[config.mk]
export PLATFORM = ihp-sg13g2
export DESIGN_NAME = mux_scan_n
export DESIGN_NICKNAME = d
export VERILOG_FILES = /design/src/rtl/mux_scan_n.sv
export SDC_FILE = /design/constraint.sdc
export NUM_CORES = 1
export LEC_CHECK = 0
export ABC_AREA = 1
export BUFFER_PORTS_ARGS = -buffer_cell sg13g2_buf_1
export CAP_MARGIN = 20
export CELL_PAD_IN_SITES_DETAIL_PLACEMENT = 0
export CELL_PAD_IN_SITES_GLOBAL_PLACEMENT = 1
export CORE_MARGIN = 20
export CORE_UTILIZATION = 38
export CTS_BUF_LIST = sg13g2_buf_4 sg13g2_buf_8
export DETAILED_ROUTE_END_ITERATION = 8
export GPL_TIMING_DRIVEN = 0
export PLACE_DENSITY = 0.9
export SLEW_MARGIN = 20
export SYNTH_ARGS = -nofsm -noshare
export SYNTH_HDL_FRONTEND = slang
export SYNTH_SLANG_ARGS = --single-unit
[constraint.sdc]
create_clock -name clk -period 1.2 [get_ports clk]
set_input_delay 0.24 -clock clk [delete_from_list [all_inputs] [get_ports clk]]
set_output_delay 0.24 -clock clk [all_outputs]
set_load 0.01 [all_outputs]
[src/rtl/mux_scan_n.sv]
// N-channel, W-bit registered multiplexer with manual channel select and a
// round-robin auto-scan mode that holds each channel for a programmable dwell.
module mux_scan_n #(
  parameter int N_CH    = 4,
  parameter int DATA_W  = 1,
  parameter int DWELL_W = 8,
  parameter int SEL_W   = $clog2(N_CH)
) (
  input  logic                   clk,
  input  logic                   reset,
  input  logic [N_CH*DATA_W-1:0] D_in,
  input  logic                   mode,
  input  logic [SEL_W-1:0]       select,
  input  logic [DWELL_W-1:0]     dwell,
  input  logic                   enable,
  output logic [DATA_W-1:0]      D_out,
  output logic                   D_valid,
  output logic [SEL_W-1:0]       cur_sel,
  output logic                   wrap,
  output logic                   dbg_state
);

  // Handshake: D_valid is high for exactly the cycles in which D_out was
  // reloaded (the cycle after an enabled edge); there is no backpressure.

  typedef enum logic {S_MANUAL = 1'b0, S_SCAN = 1'b1} state_t;

  localparam logic [SEL_W:0]   N_CH_L  = (SEL_W+1)'(N_CH);
  localparam logic [SEL_W-1:0] LAST_CH = SEL_W'(N_CH - 1);

  state_t             state_q, state_d;
  logic [SEL_W-1:0]   ch_q, ch_d;
  logic [SEL_W-1:0]   man_ch;
  logic [DWELL_W-1:0] cnt_q, cnt_d;
  logic               wrap_d;
  logic [DATA_W-1:0]  sel_data;

  always_comb begin
    state_d = state_q;
    ch_d    = ch_q;
    cnt_d   = cnt_q;
    wrap_d  = 1'b0;
    // Out-of-range manual selects fall back to channel 0.
    man_ch  = ({1'b0, select} < N_CH_L) ? select : '0;
    case (state_q)
      S_MANUAL: begin
        if (mode) begin
          state_d = S_SCAN;
          ch_d    = '0;
          cnt_d   = '0;
        end else begin
          ch_d = man_ch;
        end
      end
      S_SCAN: begin
        if (!mode) begin
          state_d = S_MANUAL;
          ch_d    = man_ch;
          cnt_d   = '0;
        end else if (cnt_q >= dwell) begin
          // >= rather than == so a dwell lowered mid-hold advances at once.
          cnt_d = '0;
          if (ch_q == LAST_CH) begin
            ch_d   = '0;
            wrap_d = 1'b1;
          end else begin
            ch_d = ch_q + SEL_W'(1);
          end
        end else begin
          cnt_d = cnt_q + DWELL_W'(1);
        end
      end
      default: state_d = S_MANUAL;
    endcase

    sel_data = '0;
    for (int k = 0; k < N_CH; k++) begin
      if (SEL_W'(k) == ch_d) sel_data = D_in[k*DATA_W +: DATA_W];
    end
  end

  always_ff @(posedge clk) begin
    if (reset) begin
      state_q <= S_MANUAL;
      ch_q    <= '0;
      cnt_q   <= '0;
      D_out   <= '0;
      D_valid <= 1'b0;
      wrap    <= 1'b0;
    end else if (enable) begin
      state_q <= state_d;
      ch_q    <= ch_d;
      cnt_q   <= cnt_d;
      D_out   <= sel_data;
      D_valid <= 1'b1;
      wrap    <= wrap_d;
    end else begin
      D_valid <= 1'b0;
      wrap    <= 1'b0;
    end
  end

  assign cur_sel   = ch_q;
  assign dbg_state = state_q;

endmodule
# Yosys cells after proc, flatten, opt, wreduce, memory -nomap -nowiden
# Index checks and enable logic that the tools add are counted.
# Widths: inputs -> output; s select.
# totals
mem_bits_rw,0
reg_bits,14
latchBits,0
romBits,0
output_inout_bits,6
elab_cells,37
memories,0
# op_classes
add_sub_neg,2
shift,0
order_cmp,1
n_bitwise,4
reduce_logical,3
mux,16
eq_ne,5
div_mod_pow,0
mul,0
# op_table
op,n
$mux 8,3
$pmux 8 s2,1
$add 8x1->8 const B,1
$ge 8x8->1,1
$mux 2,4
$mux 1,7
$reduce_or 5->1,1
$eq 2x2->1 const A,2
$not 1->1,4
$pmux 2 s2,1
$add 2x1->2 const B,1
$eq 1x2->1 const A,1
$eq 2x2->1 const B,1
$logic_not 2->1,1
$ne 2x2->1 const B,1
$reduce_and 2->1,1

# Logic depth before layout (Yosys ltp)
# depth
ltp_word,10
ltp_mapped,19
depth_no_buf,19

# Least setup slack after synthesis
# OpenSTA, ideal clock, no wires.
# synth_timing
path_kind,input to register
from,input dwell[2]
to,register D_out
arrival_ns,1.085
path_slack_ns,-0.003
setup_time_ns,0.118
cell_stages,16
path_buffers,0
required_time_ns,1.082
path_cell_list,nand2b_1 > nor2_1 > nor2_2 > nand2_1 > nand2_2 > nand2_2 > nand2_2 > nand2_2 > nand3_1 > nand2b_1 > nand2_2 > nand2_2 > nand2b_1 > nand3_1 > nor2b_2 > nor2b_2
# synth_between
elab_chain_cells,9
word_cells_on_any_way,12
classes_between,order compare (1); eq/ne (3); mux (7); reduce/logical (1)
# synth_rtl
element,line,source
start: declaration,14,"input logic [DWELL_W-1:0] dwell,"
$ge 8x8->1 (*),60,end else if (cnt_q >= dwell) begin
$mux 2 (*),60,
$mux 2 (*),56,if (!mode) begin
$pmux 2 s2 (*),45,case (state_q)
$logic_not 2->1,78,if (SEL_W'(k) == ch_d) sel_data = D_in[k*DATA_W +: DATA_W];
$mux 1 (3 in a row),78,
$mux 1 (*),78,
end signal: assignment,94,D_out <= sel_data;
end: declaration,16,"output logic [DATA_W-1:0] D_out,"
# Mark *: on every way between the ends. The rest lies on a longest branch, timed or not.
# A chain may end at the register's enable or synchronous reset.

# Final worst setup path
# layout_timing
from,register cnt_q[2]
to,register D_out
# layout_between
elab_chain_cells,9
word_cells_on_any_way,12
classes_between,order compare (1); eq/ne (3); mux (7); reduce/logical (1)
# layout_rtl
element,line,source
start: declaration,34,"logic [DWELL_W-1:0] cnt_q, cnt_d;"
start signal: assignment,93,cnt_q <= cnt_d;
$ge 8x8->1 (*),60,
$mux 2 (*),60,
$mux 2 (*),56,
$pmux 2 s2 (*),45,
$logic_not 2->1,78,
$mux 1 (3 in a row),78,
$mux 1 (*),78,
# Marked as above.

==> results.txt <==
syn avg cell area: 13.1 sq um
Main synth FF type: dfrbpq_1
slowest stage delay, CP: 200 ps
area growth from synthesis to layout: 28.5%
Mapped Cells: 126
Clock Skew: 0.809 ps
global-route wire length before repair: 5.11 mm
mux contribution to synthesized area: 0%
area of the core: 0.00395 sq mm
antenna violations before repair: 0
Overall Power: 0.930 mW
CTS tree: built
Final ANT Viol Nets: 0
CP Cell Sequence: xnor2_1, nand3_1, nand2_2, nand2_2, nand2_2, nand2_2, nand2_2, nand3_1, nand2b_1, nand2_2, nand2_2, nand2b_1, nand3_1, nor2b_2, nor2b_2
Clock Pin Slew Worst Setup and Hold Paths: 50 ps
crit share post-route: 106%
global route total overflow: 0
Final WS setup: -71.2 ps
final setup fails: 2
Taps Inserted: 0
FMAX: 787 MHz
n_diodes: 0
GPL Wtd Cong: 0.518
register area share after synthesis: 41.6%
largest family of logic cells by synthesized area: simple AND/OR/NAND/NOR gates
worst-margin pin slew: 226 ps
FF-to-FF End: D_out
Leak Pwr: 121 nW
number of global-route vias before repair: 903
Min-Delay Endpoint: D_out
Cell variety after synth: 23
Mapped Area: 0.00165 sq mm
Skew-Pair Late Insertion Delay: 170 ps
Worst EP required: 1270 ps
CTS buffer count: 3
CP endpoint kind: flip-flop
DRC: 0
crit-path max FO: 3
most frequent CP cell: nand2_2
RSZ-0062 raised after global routing: yes
failing checks: setup timing
Initial DRC Count: 31
largest net degree at the start of global routing: 9
Crit Path Category: flip-flop to flip-flop
vias per cell: 4.84
R2R depth: 15
die extent in x: 106 um
max-slew violations: 0
status: finished, violations left
Die Ht: 106 um
Root Driver: buf_4
Slew HR: 91.0%
final design utilization: 53.6%
post-synthesis compound-gate area fraction: 10.9%
dpl hpwl: 2.46 mm
critical path arrival: 1340 ps
Worst Hold Launch: enable
most frequent cells in the layout: buf_1, inv_1, nand2_1
Hold Vio Cnt, Final: 0
layout cell share with drive strength beyond 1: 23.5%
post-route cell area: 0.00212 sq mm
via count: 867
drt total wl: 3.08 mm
Post-layout nets: 199
CP startpoint kind: flip-flop
max-fanout violation count: 0
num rows: 16
CTS Buffer Depth: 2
R2R setup slack: -70 ps
TritonRoute pass-1 iters: 4
FF+latch count, synth: 14
Critical Path Slowest Stage Cell: dfrbpq_2
yosys warns: 1
total die area: 0.0112 sq mm
WL/cell: 17.2 um
max_cap viols: 0
Peak VDD IR: 5.57 mV
HP Class: primary input to flip-flop
most common cell after layout, fill and taps aside: buf_1
gr usage total: 4.16%
CTS sink count: 14
post-synthesis xor/xnor area fraction: 4.41%
fillers: 243
CTS H-tree lvls: 1
worst hold path cell count: 4
Initial Utilization: 41.7%
Reg-to-Reg Start: cnt_q[2]
I/O pin count: 24
post-layout min period: 1270 ps
Simple-Gate Fraction of Synth Area: 34.3%
Placed Area: 0.00191 sq mm
number of port buffers: 22
power density cells: 439 mW/mm^2
worst max path at each step:
| stage | start | to | slack [ps] | cells past startpoint |
|---|---|---|---|---|
| after floorplan | dwell[3] | D_out | 5 | 18 |
| after global routing | cnt_q[3] | D_out | -170 | 16 |
| final | cnt_q[2] | D_out | -70 | 15 |
| after global placement | dwell[3] | D_out | -180 | 17 |
| after CTS | cnt_q[1] | D_out | -40 | 16 |
| after detailed placement | dwell[3] | D_out | -190 | 17 |
through the flow:
stage	setup slack [ps]	hold slack, ps	instances	setup TNS [ps]
final	-71.2	297	179	-76.6
after global routing	-174	297	179	-759
after CTS	-41.1	291	175	-41.1
after detailed placement	-193	313	162	-864
after global placement	-181	307	161	-799
after floorplan	5.49	287	139	0
cell type report:
class	count	area (sq um)	area share [%]
sequential	14	695	32.8
multi-input combinational	88	864	40.8
inverter	22	132	6.26
tie	14	102	4.80
clock buffer	3	43.5	2.06
timing repair buffer	37	272	12.9
buffer	1	9.07	0.428
kinds of logic after synthesis:
logic type                count (synthesis)
other                                     1
AOI/OAI and AO/OA                        19
and+or+nand+nor                          64
xor gates and xnor gates                  5
buffers and inverters                    23
DFF                                      14
critical path: cells and delay by family (launching register included):
kind | cells | cell delay, ps
xor+xnor | 1 | 90
flops | 1 | 200
simple gates | 14 | 880
synth_stat cells, types with 2 or more instances:
cell	instances	area, sq um
a22oi_1	2	21.7
nand2_2	8	87.1
nor2_1	13	94.3
nand3b_1	2	25.4
inv_1	19	103
a21oi_1	10	90.7
nor2_2	2	21.8
nor2b_1	2	18.1
nand3_1	6	54.4
xnor2_1	4	58.1
dfrbpq_1	14	686
nor2b_2	4	50.8
nand2b_1	4	36.3
o21ai_1	6	54.4
nor3_1	2	18.1
nand2_1	20	145
inv_2	2	14.5
routing by layer:
layer / up-vias / track usage [%] / wire (um)
Metal1: 493 / - / -
Metal5: - / 0 / 0
Metal4: 0 / 0 / 50
Metal3: 14 / 5.98 / 1270
Metal2: 360 / 11.4 / 1760
state kept, by name, indices dropped and copies added, names as in the netlist:
register   count
cnt_q          8
wrap           1
dbg_state      1
cur_sel        2
D_out          1
D_valid        1
power by group:
part	total (mW)	internal [mW]	switching, mW
clock network	0.184	0.0923	0.0918
registers	0.649	0.643	0.00575
logic	0.0967	0.0408	0.0559
total	0.930	0.776	0.153
repair_timing:
action	in CTS	in global routing
setup buffers	10	6
gates resized for setup	10	9
pin swaps	7	4
hold buffers	0	0
endpoints found under the setup margin	3	10
endpoints found under the hold margin	0	0
gates cloned	0	0
Power figures use the tool's default switching activity.
